--- config.mk ---
export PLATFORM = asap7
export DESIGN_NAME = seg_scan_mux
export DESIGN_NICKNAME = d
export VERILOG_FILES = /design/src/rtl/seg_scan_mux.sv
export SDC_FILE = /design/constraint.sdc
export NUM_CORES = 1
export LEC_CHECK = 0
export BUFFER_PORTS_ARGS = -buffer_cell BUFx3_ASAP7_75t_R
export CORE_UTILIZATION = 40
export CORNER = BC
export DETAILED_ROUTE_END_ITERATION = 16
export GPL_TIMING_DRIVEN = 0
export PLACE_DENSITY = 0.74
export SLEW_MARGIN = 20
export SYNTH_ARGS = -nofsm -noshare
export SYNTH_HDL_FRONTEND = slang
export SYNTH_SLANG_ARGS = --single-unit
--- constraint.sdc ---
# times in ps, capacitances in fF
create_clock -name clk -period 180 [get_ports clk]
set_input_delay 9 -clock clk [delete_from_list [all_inputs] [get_ports clk]]
set_output_delay 9 -clock clk [all_outputs]
set_load 1 [all_outputs]
--- src/rtl/seg_scan_mux.sv ---
// ---------------------------------------------------------------------------
// seg_scan_mux
//
// Time-multiplexed driver for the two-digit seven-segment display. Once per
// frame the static digit patterns and the decimal-point indicator are
// snapshotted. They are then scanned onto the shared cathode bus and the
// digit anodes. Each digit slot opens with a short blanking gap so that the
// previous digit's pattern cannot ghost onto the next anode.
//
// Parameters
//   REFRESH_DIV  clock cycles per digit slot (>= 2); a frame is two slots
//   BLANK_CYC    blank cycles at the start of each slot (1..REFRESH_DIV-1)
//
// Ports
//   clk           system clock, all state changes on the rising edge
//   master_reset  synchronous active-high reset
//   seg0          digit-0 (right) pattern, active-low
//   seg1          digit-1 (left) pattern, active-low
//   indicator     1 lights the decimal point on digit 0
//   an            digit anodes, active-low, an[3:2] always 1
//   seg_out       shared cathode bus, active-low
//   dp            decimal point, active-low
//   frame         one-cycle pulse in the cycle after each snapshot
//
// Optional feature
//   SEG_LEADING_BLANK_EN  when defined, a captured "0" glyph on digit 1 is
//                         suppressed (digit stays dark for the whole slot)
// ---------------------------------------------------------------------------
module seg_scan_mux #(
    parameter int REFRESH_DIV = 50000,
    parameter int BLANK_CYC   = 16
) (
    input  logic       clk,
    input  logic       master_reset,
    input  logic [6:0] seg0,
    input  logic [6:0] seg1,
    input  logic       indicator,
    output logic [3:0] an,
    output logic [6:0] seg_out,
    output logic       dp,
    output logic       frame
);

    localparam int CW = (REFRESH_DIV > 1) ? $clog2(REFRESH_DIV) : 1;
    localparam logic [CW-1:0] CNT_MAX   = CW'(REFRESH_DIV - 1);
    localparam logic [CW-1:0] BLANK_END = CW'(BLANK_CYC);
    localparam logic [6:0]    GLYPH_ALL_OFF = 7'h7F;
    localparam logic [6:0]    GLYPH_ZERO    = 7'b1000000;

    logic [CW-1:0] cnt_q, cnt_d;
    logic          slot_q, slot_d;
    logic [6:0]    s0_q, s0_d;
    logic [6:0]    s1_q, s1_d;
    logic          si_q, si_d;
    logic [3:0]    an_q, an_d;
    logic [6:0]    seg_out_q, seg_out_d;
    logic          dp_q, dp_d;
    logic          frame_q, frame_d;

    logic wrap;
    logic snap;
    logic blank;

    always_comb begin
        wrap  = (cnt_q == CNT_MAX);
        // Snapshot only at the very start of the frame; the inputs are
        // ignored everywhere else so a frame can never mix two input sets.
        snap  = (slot_q == 1'b0) && (cnt_q == '0);
        blank = (cnt_q < BLANK_END);

        cnt_d   = wrap ? '0 : cnt_q + CW'(1);
        slot_d  = wrap ? ~slot_q : slot_q;
        s0_d    = snap ? seg0 : s0_q;
        s1_d    = snap ? seg1 : s1_q;
        si_d    = snap ? indicator : si_q;
        frame_d = snap;

        an_d      = 4'b1111;
        seg_out_d = GLYPH_ALL_OFF;
        dp_d      = 1'b1;

        // The snapshot edge always falls in a blank phase, so decoding from
        // the registered snapshot never shows a half-updated digit.
        if (!blank) begin
            if (slot_q == 1'b0) begin
                an_d      = 4'b1110;
                seg_out_d = s0_q;
                dp_d      = ~si_q;
            end else begin
`ifdef SEG_LEADING_BLANK_EN
                if (s1_q != GLYPH_ZERO) begin
                    an_d      = 4'b1101;
                    seg_out_d = s1_q;
                end
`else
                an_d      = 4'b1101;
                seg_out_d = s1_q;
`endif
            end
        end
    end

    always_ff @(posedge clk) begin
        if (master_reset) begin
            cnt_q     <= '0;
            slot_q    <= 1'b0;
            s0_q      <= GLYPH_ALL_OFF;
            s1_q      <= GLYPH_ALL_OFF;
            si_q      <= 1'b0;
            an_q      <= 4'b1111;
            seg_out_q <= GLYPH_ALL_OFF;
            dp_q      <= 1'b1;
            frame_q   <= 1'b0;
        end else begin
            cnt_q     <= cnt_d;
            slot_q    <= slot_d;
            s0_q      <= s0_d;
            s1_q      <= s1_d;
            si_q      <= si_d;
            an_q      <= an_d;
            seg_out_q <= seg_out_d;
            dp_q      <= dp_d;
            frame_q   <= frame_d;
        end
    end

    assign an      = an_q;
    assign seg_out = seg_out_q;
    assign dp      = dp_q;
    assign frame   = frame_q;

`ifdef SEG_LEADING_BLANK_EN
`else
    // Keeps the zero-glyph constant referenced in the default build.
    logic unused_zero;
    assign unused_zero = ^GLYPH_ZERO;
`endif

endmodule
### After elaboration in Yosys (flattened, before gate mapping)

Cells that the tools add are included.

* bits in latches: 0
* word-level logic and storage cells: 21
* register bits: 45
* ROM bits: 0
* bits of input ports: 17
* memories kept: 0
* bits in writable memories: 0
* output and inout bits: 13

* reductions and logical operators: 5
* add/sub/neg operators: 1
* bitwise gates (word level): 2
* $lt $le $gt $ge: 1
* mux-type cells: 2
* shift operators: 0
* $mul: 0
* equality and inequality tests: 1
* div/mod/pow operators: 0

Operators by type and width (count)
* $add A16 B1 Y16 const B: 1
* $eq A16 B16 Y1 const B: 1
* $logic_not A16 Y1: 1
* $lt A16 B5 Y1 const B: 1
* $mux W7: 1
* $reduce_or A2 Y1: 2
* $reduce_or A3 Y1: 1
* $mux W2: 1
* $not A1 Y1: 2
* $logic_and A1 B1 Y1: 1

### Longest topological paths before layout

Gate-level depths: netlist of run 1.

* word-level depth: 2
* depth in mapped cells: 7
* mapped depth without buffers: 4

### Worst setup path before layout of run 1

No wires, ideal clock.

* path kind: register -> register
* start: register cnt_q[0]
* end: register cnt_q[10]
* stages on the path, launching flop included: 6
* library setup time: 15.0 ps
* required time: 165.0 ps
* buffers on the path: 1
* arrival: 168.4 ps
* slack: -3.4 ps
* cells stage by stage: DFFHQNx1 OR4x1 BUFx3 OR3x1 XOR2x2 AND2x2

* word-level cells in the longest chain between the ends: 2
* elaborated cells between the ends (all ways): 3

RTL lines
* from (decl): RTL line 50 `logic [CW-1:0] cnt_q, cnt_d;`
* from (signal assigned): RTL line 115 `cnt_q <= cnt_d;`
* parallel branches: the longest is 2 deep, another holds $add A16 B1 Y16

Parallel ways; which one is timed is not known.
A chain may end at the register's enable or synchronous reset.

### Final worst setup path of run 1

* start: register cnt_q[6]
* end: register s1_q[0]

* word-level cells in the longest chain between the ends: 2

RTL lines
* $logic_not A16 Y1: RTL line 68 `snap = (slot_q == 1'b0) && (cnt_q == '0);`
* $logic_and A1 B1 Y1: RTL line 68
* to (signal assigned): RTL line 108 `s1_q <= GLYPH_ALL_OFF;`
* to (signal assigned): RTL line 118 `s1_q <= s1_d;`
* to (decl): RTL line 53 `logic [6:0] s1_q, s1_d;`

Every way passes these cells.

==> results_dict.tcl, run 1 <==
set metrics [dict create \
    synth_compound_area_share_pct 17.6 \
    dp_hpwl_microns 319 \
    initial_core_util_pct 41.4 \
    worstSkewPairLatency_ps 41 \
    tightest_slew_ps 39.6 \
    drt_first_pass_iters 3 \
    cellPowerDensity_mw_per_mm2 19300 \
    routed_wirelength_microns 482 \
    grt_max_degree 14 \
    crit_cells 6 \
    place.port_buffers 26 \
    crit_path_start_kind "register" \
    critPathArrivalTime_ps 208 \
    synthSimpleGateAreaFrac_pct 28.7 \
    layout_setup_ws_ps 4.94 \
    synth_cells 202 \
    io_pins 30 \
    peakVddDrop_uv 5460 \
    die_h_microns 10.3 \
    dieArea_sq_um 107 \
    grt_pass1_vias 1901 \
    synth_area_sq_um 27.9 \
    clock_tree.root_cell "BUFx2" \
    crit_type "register to register" \
    die_width_microns 10.3 \
    cts_buffers 5 \
    finalCritPeriodShare_pct 97.3 \
    power_leakage_nw 27.0 \
    crit_buf_inv 2 \
    core_area_sq_um 67.4 \
    power_uw 705 \
    vias_per_cell 5.79 \
    drt_iter0_drc 20 \
    max_freq_ghz 5.71 \
    clkTransAtPathRegs_ps 30 \
    rsz0062_at_grt "false" \
    final_core_util_pct 54.3 \
    maxCapViolCount 0 \
    htree_levels 2 \
    hold_path_depth 4 \
    yosysWarnings 1 \
    synth_fa_ha_area_share_pct 0 \
    cts.sink_count 43 \
    gp_congestion 0.523 \
    drc 0 \
    routedWlPerCell_microns 1.43 \
    slew_violations 0 \
    setup_violations 0 \
    cp_max_fo 5 \
    multiInputGateArea_sq_um 13.8 \
    n_fill_cell 347 \
    synth_flop_cell "DFFHQNx1" \
    r2r_setup_slack_ps 5 \
    regArea_sq_um 12.6 \
    ys_types 26 \
    clockBufferDepth 2 \
    synth-xor-area-share_pct 1.73 \
    cts_tree "built" \
    layout_min_cycle_time_ps 175 \
    worstPathRequired_ps 213 \
    num_rows 30 \
    run_status "finished clean" \
    critPathCaptureType "register" \
    nets 292 \
    postRouteAntennaNets 0 \
    crit_path_max_incr_delay_ps 52 \
    path_delay_family "simple AND/OR/NAND/NOR gates" \
    synthArstFlopShare_pct 0 \
    ys_seq_area_share_pct 45.0 \
    syn-mean-instance-area_sq_um 0.138 \
    timing_hold_violations_final 0 \
    finClkSkew_ps 4.59 \
    min_path_type "input pin to register" \
    grt_remaining_overflow 0 \
    slowest_stage "DFFHQNx2" \
    vias 1947 \
    reg2reg_depth 6 \
    crit_path_cell_trace "AND5x1 -> AND3x4 -> BUFx6f -> BUFx4f -> AO21x1 -> OA21x2" \
    grt_usage_pct 5.41 \
    n_antenna_cell 0 \
    layout-drive-gt1-share_pct 51.8 \
    synth_comb_area_leader "simple AND/OR/NAND/NOR gates" \
    relSlewSlack_pct 87.6 \
    ys_seq_elements 43 \
    dp_slack_ps -9.28 \
    area_delta_synth_final_pct 31.1 \
    grt_first_pass_wirelength_microns 771 \
]
-- state kept, by name (all words and copies together), names as in the netlist --
name     count
an           2
cnt_q       16
dp           1
frame        1
s0_q         7
s1_q         7
seg_out      7
si_q         1
slot_q       1
-- layout make-up --
cell class | instances | share of cell area [%]
clock buffers | 7 | 1.95
multi-input cells | 130 | 37.8
inverters | 16 | 1.91
plain buffers | 13 | 3.67
well taps | 60 | 4.79
repair buffers | 64 | 14.9
clock inverters | 1 | 0.199
tie cells | 2 | 0.239
flip-flops and latches | 43 | 34.6
-- through the flow --
stage | cells | hold WS, ps | area, sq um | TNS, ps
2_1_floorplan | 203 | 20.1 | 27.9 | -1.35
3_3_place_gp | 289 | 30.8 | 32.0 | -81.7
3_5_place_dp | 289 | 30.9 | 32.0 | -81.1
4_1_cts | 322 | 1.85 | 34.8 | 0
5_1_grt | 336 | 4.46 | 36.6 | 0
6_report | 336 | 6.80 | 36.6 | 0
-- kinds of logic after synthesis --
| kind of cell | Yosys count |
|---|---|
| buffers and inverters | 29 |
| and+or+nand+nor | 80 |
| other | 1 |
| AOI/OAI and AO/OA | 46 |
| xor gates and xnor gates | 3 |
| DFF | 43 |
-- power breakdown --
part | switching, mW | internal, mW | leakage [nW]
clock network | 0.120 | 0.0920 | 0.582
logic | 0.0427 | 0.0567 | 19.9
registers | 0.0124 | 0.380 | 6.52
total | 0.176 | 0.529 | 27.0
-- synthesized netlist by cell type (4+ instances only) --
cell type	instances	area share (%)
INVx1	16	2.5
OR3x1	8	2.5
OR2x2	17	5.3
NAND2x1	22	6.9
AOI22x1	7	3.7
BUFx2	7	1.8
AND3x1	14	4.4
OR4x1	6	2.2
OAI21x1	6	2.5
AO21x1	15	4.7
DFFHQNx1	43	45
OA21x2	15	5.5
AND2x2	4	1.3
-- worst reg2reg max path: stages (launching register included) --
cell and delay (ps):
DFFHQNx2 52, AND5x1 32, AND3x4 23, BUFx6f 16
BUFx4f 17, AO21x1 13, OA21x2 16
-- path summary, 6_finish.rpt --
check | start | endpoint
setup / recovery | cnt_q[6] | s1_q[0]
hold / removal | seg0[1] | s0_q[1]
hold reg to reg | s0_q[2] | seg_out[2]
setup reg to reg | cnt_q[6] | s1_q[0]
-- layout by cell type (no fill, tap or decap), drive strengths merged, types with 7 or more instances in the layout --
cell type,n
BUF,84
DFFHQN,43
NAND2,23
OR2,18
INV,17
AO21,15
OA21,15
AND3,14
OR3,8
AOI22,7
-- timing repair --
action	in CTS	in global routing
setup endpoints to repair	21	19
cloned	0	3
hold buffers	16	1
setup buffers	9	10
pin swaps	1	2
resized for setup	6	9
endpoints found under the hold margin	15	4
-- layer usage --
metal  up-vias  track usage (%)  wire, microns
M1         821                -              -
M2        1041             11.0            191
M3          65             11.6            247
M4          20             1.64             23
M5           0             1.97             19
M6           0                0              0
M7           -                0              0
Power figures use the tool's default switching activity.
==> run 2, diff against run 1 <==
--- a/config.mk
+++ b/config.mk
@@ -5,12 +5,13 @@
 export SDC_FILE = /design/constraint.sdc
 export NUM_CORES = 1
 export LEC_CHECK = 0
+export ABC_AREA = 1
 export BUFFER_PORTS_ARGS = -buffer_cell BUFx3_ASAP7_75t_R
 export CORE_UTILIZATION = 40
 export CORNER = BC
 export DETAILED_ROUTE_END_ITERATION = 16
 export GPL_TIMING_DRIVEN = 0
-export PLACE_DENSITY = 0.74
+export PLACE_DENSITY = 0.73
 export SLEW_MARGIN = 20
 export SYNTH_ARGS = -nofsm -noshare
 export SYNTH_HDL_FRONTEND = slang
==> constraint.sdc (replaced) <==
# times in ps, capacitances in fF
create_clock -name clk -period 157 [get_ports clk]
set_input_delay 7.85 -clock clk [delete_from_list [all_inputs] [get_ports clk]]
set_output_delay 7.85 -clock clk [all_outputs]
set_load 1 [all_outputs]
==> run 2 against run 1 <==
Effect of this change:
- via count up 27%
- largest cell class unchanged
- worst setup slack got worse by 17 ps
- global-route usage increased by 0.79 points
- combinational power grew 56%
- first-iteration DRC count up 55%
- synthesized cell count up 34%
- final cell count grew 32%
- maximum frequency grew 3.4%
- total power rose by 18%
- register-to-register slack worse by 17 ps
- worst hold slack worse by 2.7 ps
- the run now ends with negative setup slack unresolved
- clock power up 11%
==> results_dict.tcl, run 2 <==
set metrics [dict create \
    grt_first_pass_wirelength_microns 1080 \
    synth_top_area_share_pct 34.8 \
    min_path_type "input pin to register" \
    num_rows 34 \
    area_delta_synth_final_pct 31.7 \
    setup_violations 31 \
    largest_reg_flops 16 \
    crit_type "register to register" \
    dp_cells 365 \
    max_freq_ghz 5.91 \
    cp_max_fo 10 \
    routed-wl-m3_microns 323 \
    dp_hpwl_microns 412 \
    core_area_sq_um 86.8 \
    routedWlPerCell_microns 1.46 \
    die_width_microns 11.5 \
    die_h_microns 11.5 \
    grt_pass1_vias 2456 \
    finalCritPeriodShare_pct 108 \
    layout_min_cycle_time_ps 169 \
    ys_seq_elements 43 \
    initial_core_util_pct 41.6 \
    grt_usage_pct 6.20 \
    synthArstFlopShare_pct 0 \
    combPwrFrac_pct 18.7 \
    stdcell_count 442 \
    io_pins 30 \
    crit_path_start_kind "register" \
    layout-drive-gt1-share_pct 46.3 \
    relSlewSlack_pct 82.7 \
    vias_per_cell 5.57 \
    power_leakage_nw 33.3 \
    hold_ws_ps 4.11 \
    clkTransAtPathRegs_ps 29 \
    finClkSkew_ps 4.39 \
    slew_violations 0 \
    final_core_util_pct 54.8 \
    netlist_top_cells_count "DFFHQNx1 (43), INVx1 (39), NAND2x1 (28), NOR2x1 (23), AOI21x1 (22)" \
    regMostFlops "cnt_q" \
    clockBufferDepth 2 \
    cts_tree "built" \
    htree_levels 2 \
    syn-mean-instance-area_sq_um 0.134 \
    peakVddDrop_uv 4490 \
    yosysWarnings 1 \
    dieArea_sq_um 132 \
    grt_remaining_overflow 0 \
    place.port_buffers 26 \
    mostFrequentLayoutCell "BUFx3" \
    drt_iter0_drc 31 \
    nets 390 \
    worstPathRequired_ps 188 \
    clock_tree.root_cell "BUFx2" \
    internal_power_uw 608 \
    synth_flop_cell "DFFHQNx1" \
    tightest_slew_ps 55.4 \
    drt-m2-wl_microns 254 \
    yosysMostFrequentCell "DFFHQNx1" \
    p_sw_uw 221 \
    power_frac_seq_pct 52.8 \
    final_cell_mix "BUFx3 (58), BUFx2 (44), INVx1 (39)" \
    switching_share_pct 26.7 \
    yosysTopAreaCell "DFFHQNx1" \
    ys_types 29 \
    critPathCaptureType "register" \
    timing_hold_violations_final 0 \
    cellPowerDensity_mw_per_mm2 17500 \
    cts_buffers 5 \
    worstSkewPairLatency_ps 40 \
    drt_first_pass_iters 2 \
    drc 0 \
    synth_cells 270 \
    wl_m4_microns 45 \
    clkPwrFrac_pct 28.5 \
    routed_wirelength_microns 647 \
    failed_checks "negative setup slack" \
    layout_setup_ws_ps -12.2 \
    n_antenna_cell 0 \
    gp_congestion 0.497 \
    cts.sink_count 43 \
    maxCapViolCount 0 \
    synthTopCellsByArea "DFFHQNx1 (35%), AOI21x1 (7.1%), NOR3x1 (7.1%)" \
    vias 2464 \
    rsz0062_at_grt "true" \
    run_status "finished with violations" \
    grt_max_degree 13 \
    postRouteAntennaNets 0 \
    synth_area_sq_um 36.1 \
    n_fill_cell 410 \
    ys_seq_area_share_pct 34.8 \
    critPathArrivalTime_ps 200 \
]
[run 2: changes by cell type in the layout (fill, tap and decap cells not counted), moves of 14 or more]
cell | before | now
AOI21x1 | 0 | 22
INVx1 | 16 | 39
OR2x2 | 17 | 2
NOR2x1 | 0 | 21
BUFx2 | 28 | 44
NOR3x1 | 1 | 15
[run 2: logic make-up (layout without fill, tap and decap cells)]
family	count (synthesis)	count (layout)	synth area share, %
other	1	2	0.121
buffers and inverters	58	161	10.8
and+or+nand+nor	109	109	34.6
xor gates and xnor gates	7	7	3.11
DFF	43	43	34.8
AOI/OAI and AO/OA	52	52	16.6
[run 2: final timing paths]
check | depth (start not counted) | from | endpoint | slack (ps)
worst max-delay path | 7 | slot_q | s0_q[1] | -12
worst min-delay path | 5 | seg0[0] | s0_q[0] | 4
worst max register to register | 7 | slot_q | s0_q[1] | -12
worst min register to register | 2 | s1_q[6] | seg_out[6] | 44
[run 2: metal layers]
layer / track usage, % / vias up / part of all wire [%]
M1: - / 1045 / -
M2: 13.8 / 1287 / 39
M3: 12.6 / 106 / 50
M4: 1.43 / 26 / 7.0
M5: 2.32 / 0 / 3.7
M6: 0 / 0 / 0
M7: 0 / - / 0
[run 2: power by group through the flow]
| stage | Sequential, mW | Clock, mW | Combinational, mW |
|---|---|---|---|
| 2_1_floorplan | 0.454 | 0 | 0.104 |
| 3_3_place_gp | 0.455 | 0 | 0.125 |
| 3_5_place_dp | 0.455 | 0 | 0.126 |
| 4_1_cts | 0.438 | 0.238 | 0.154 |
| 5_1_grt | 0.439 | 0.248 | 0.161 |
| 6_report | 0.438 | 0.236 | 0.155 |
[run 2: through the flow]
step                      setup WS [ps]  setup TNS [ps]  cell area, sq um  power (mW)
after floorplan                   -17.7            -383              36.2       0.558
after global placement            -30.6            -801              40.5       0.580
final                             -12.2            -182              47.5       0.830
after global routing              -18.3            -398              47.5       0.848
after detailed placement          -30.8            -825              40.5       0.580
after CTS                         -8.41            -105              47.0       0.830
[run 2: area by class of cell]
cell class	instances	area [sq um]	area share, %
clock buffers	8	0.744	1.57
well taps	68	1.98	4.17
inverters	43	1.98	4.17
plain buffers	15	2.00	4.21
flip-flops and latches	43	12.7	26.7
tie cells	2	0.0875	0.184
repair buffers	95	8.14	17.1
multi-input cells	168	19.9	41.9
[run 2: critical path: stages (launching register included)]
cell	delay [ps]
DFFHQNx1	42
BUFx6f	18
AND3x1	25
NAND2x2	14
INVx4	14
BUFx6f	19
AOI21x1	12
OAI21x1	10
[run 2: timing repair]
action	in CTS	in global routing
hold buffers	32	0
endpoints found under the hold margin	25	0
setup buffers	31	5
gates resized for setup	18	4
cloned	2	0
setup endpoints to repair	41	42
pin swaps	11	8
==> run 3, diff against run 2 <==
--- a/config.mk
+++ b/config.mk
@@ -5,13 +5,14 @@
 export SDC_FILE = /design/constraint.sdc
 export NUM_CORES = 1
 export LEC_CHECK = 0
-export ABC_AREA = 1
 export BUFFER_PORTS_ARGS = -buffer_cell BUFx3_ASAP7_75t_R
+export CORE_ASPECT_RATIO = 1.25
 export CORE_UTILIZATION = 40
 export CORNER = BC
+export CTS_CLUSTER_DIAMETER = 25
 export DETAILED_ROUTE_END_ITERATION = 16
 export GPL_TIMING_DRIVEN = 0
-export PLACE_DENSITY = 0.73
+export PLACE_DENSITY = 0.74
 export SLEW_MARGIN = 20
 export SYNTH_ARGS = -nofsm -noshare
 export SYNTH_HDL_FRONTEND = slang
==> run 3 against run 2 <==
Effect of this change:
- the run still ends with negative setup slack unresolved
- maximum frequency decreased by 2.3%
- final cell count shrank 20%
- worst hold slack better by 0.71 ps
- flip-flop and latch count did not move
- critical endpoint is now cnt_q[10]
- largest cell class unchanged
==> results_dict.tcl, run 3 (synthesized netlist as in run 1, its figures left out) <==
set metrics [dict create \
    cts_buffers 5 \
    slowest_stage "DFFHQNx2" \
    power_frac_seq_pct 56.2 \
    finalCritPeriodShare_pct 110 \
    area_delta_synth_final_pct 35.2 \
    switching_share_pct 24.5 \
    grt_pass1_vias 1940 \
    slew_violations 0 \
    core_area_sq_um 67.9 \
    layout_min_cycle_time_ps 173 \
    min_path_type "input pin to register" \
    run_status "finished with violations" \
    drt-m2-wl_microns 187 \
    clkTransAtPathRegs_ps 29 \
    grt_max_degree 13 \
    io_pins 30 \
    vias 2048 \
    worstSkewPairLatency_ps 41 \
    dp_slack_ps -26.1 \
    dieArea_sq_um 107 \
    cts_tree "built" \
    crit_type "register to register" \
    multiInputGateArea_sq_um 13.7 \
    max_freq_ghz 5.77 \
    crit_path_max_incr_delay_ps 48 \
    power_leakage_nw 28.6 \
    combPwrFrac_pct 14.6 \
    gp_congestion 0.523 \
    largest_reg_flops 16 \
    critPathArrivalTime_ps 208 \
    htree_levels 2 \
    setup_violations 39 \
    timing_hold_violations_final 0 \
    regArea_sq_um 12.6 \
    regMostFlops "cnt_q" \
    vias_per_cell 5.80 \
    drt_first_pass_iters 2 \
    n_fill_cell 365 \
    postRouteAntennaNets 0 \
    final_cell_area_sq_um 37.7 \
    critPathCaptureType "register" \
    cellPowerDensity_mw_per_mm2 21300 \
    drc 0 \
    final_core_util_pct 55.5 \
    crit_path_start_kind "register" \
    p_sw_uw 196 \
    final_cell_mix "BUFx3 (54), DFFHQNx1 (38), BUFx2 (29)" \
    drt_iter0_drc 33 \
    cts.sink_count 43 \
    n_antenna_cell 0 \
    tns_ps -403 \
    dp_hpwl_microns 322 \
    relSlewSlack_pct 87.6 \
    dpl_cell_area_sq_um 32.3 \
    routed_wirelength_microns 517 \
    clockBufferDepth 2 \
    tightest_slew_ps 39.7 \
    initial_core_util_pct 41.0 \
    routed.top_layer "M5" \
    cp_max_fo 5 \
    clkPwrFrac_pct 29.2 \
    num_rows 34 \
    clock_tree.root_cell "BUFx2" \
    finClkSkew_ps 4.70 \
    worstPathRequired_ps 192 \
    nets 302 \
    power_uw 801 \
    peakVddDrop_uv 5520 \
    maxCapViolCount 0 \
    grt_first_pass_wirelength_microns 831 \
    die_h_microns 11.3 \
    failed_checks "negative setup slack" \
    die_width_microns 9.47 \
    internal_power_uw 605 \
    mostFrequentLayoutCell "BUFx3" \
    wl_m4_microns 35 \
    routed-wl-m3_microns 274 \
    layout-drive-gt1-share_pct 52.3 \
    routedWlPerCell_microns 1.46 \
    grt_usage_pct 6.00 \
    crit_path_cell_trace "BUFx3 -> OR4x1 -> OR3x2 -> XOR2x2 -> AND2x2" \
    place.port_buffers 26 \
    grt_remaining_overflow 0 \
    rsz0062_at_grt "true" \
    layout_setup_ws_ps -16.2 \
]
run 3: routing by layer:
metal	up-vias	global-route usage, %
M5	0	1.94
M7	-	0
M6	0	0
M1	839	-
M2	1088	11.8
M3	100	13.4
M4	21	1.90
run 3: metrics by stage:
stage	std cells	hold WS, ps
after global placement	297	29.9
after floorplan	203	18.9
final	353	4.82
after CTS	342	5.09
after detailed placement	297	29.9
after global routing	353	4.19
run 3: worst max-delay path: cells and delay by family, from the launching register on:
kind | cells | cell delay, ps
buf+inv | 1 | 17
flops | 1 | 48
xor+xnor | 1 | 25
simple gates | 3 | 79
run 3: final cells by class:
type / instances / area share, %
multi-input cells: 130 / 36.3
flip-flops and latches: 43 / 33.5
repair buffers: 74 / 17.1
well taps: 68 / 5.26
plain buffers: 13 / 3.87
clock buffers: 7 / 1.90
inverters: 16 / 1.86
tie cells: 2 / 0.232
run 3: path summary, 6_finish.rpt:
| path | slack [ps] | endpoint | start | cells after the start |
|---|---|---|---|---|
| setup / recovery | -16 | cnt_q[10] | cnt_q[6] | 5 |
| hold / removal | 5 | an[0] | master_reset | 4 |
| setup reg to reg | -16 | cnt_q[10] | cnt_q[6] | 5 |
| hold reg to reg | 36 | seg_out[3] | s0_q[3] | 1 |
run 3: timing repair:
item | CTS | global route
hold buffers | 17 | 0
setup buffers | 18 | 10
resized for setup | 10 | 2
pin swaps | 11 | 10
setup endpoints to repair | 39 | 39
cloned | 3 | 1
endpoints found under the hold margin | 20 | 0
run 3: power by group through the flow:
stage	Combinational [mW]	Clock, mW	Sequential (mW)
detailed placement	0.0979	0	0.470
floorplan	0.0785	0	0.468
global placement	0.0976	0	0.469
global route	0.122	0.248	0.452
CTS	0.117	0.235	0.451
finish	0.117	0.234	0.451
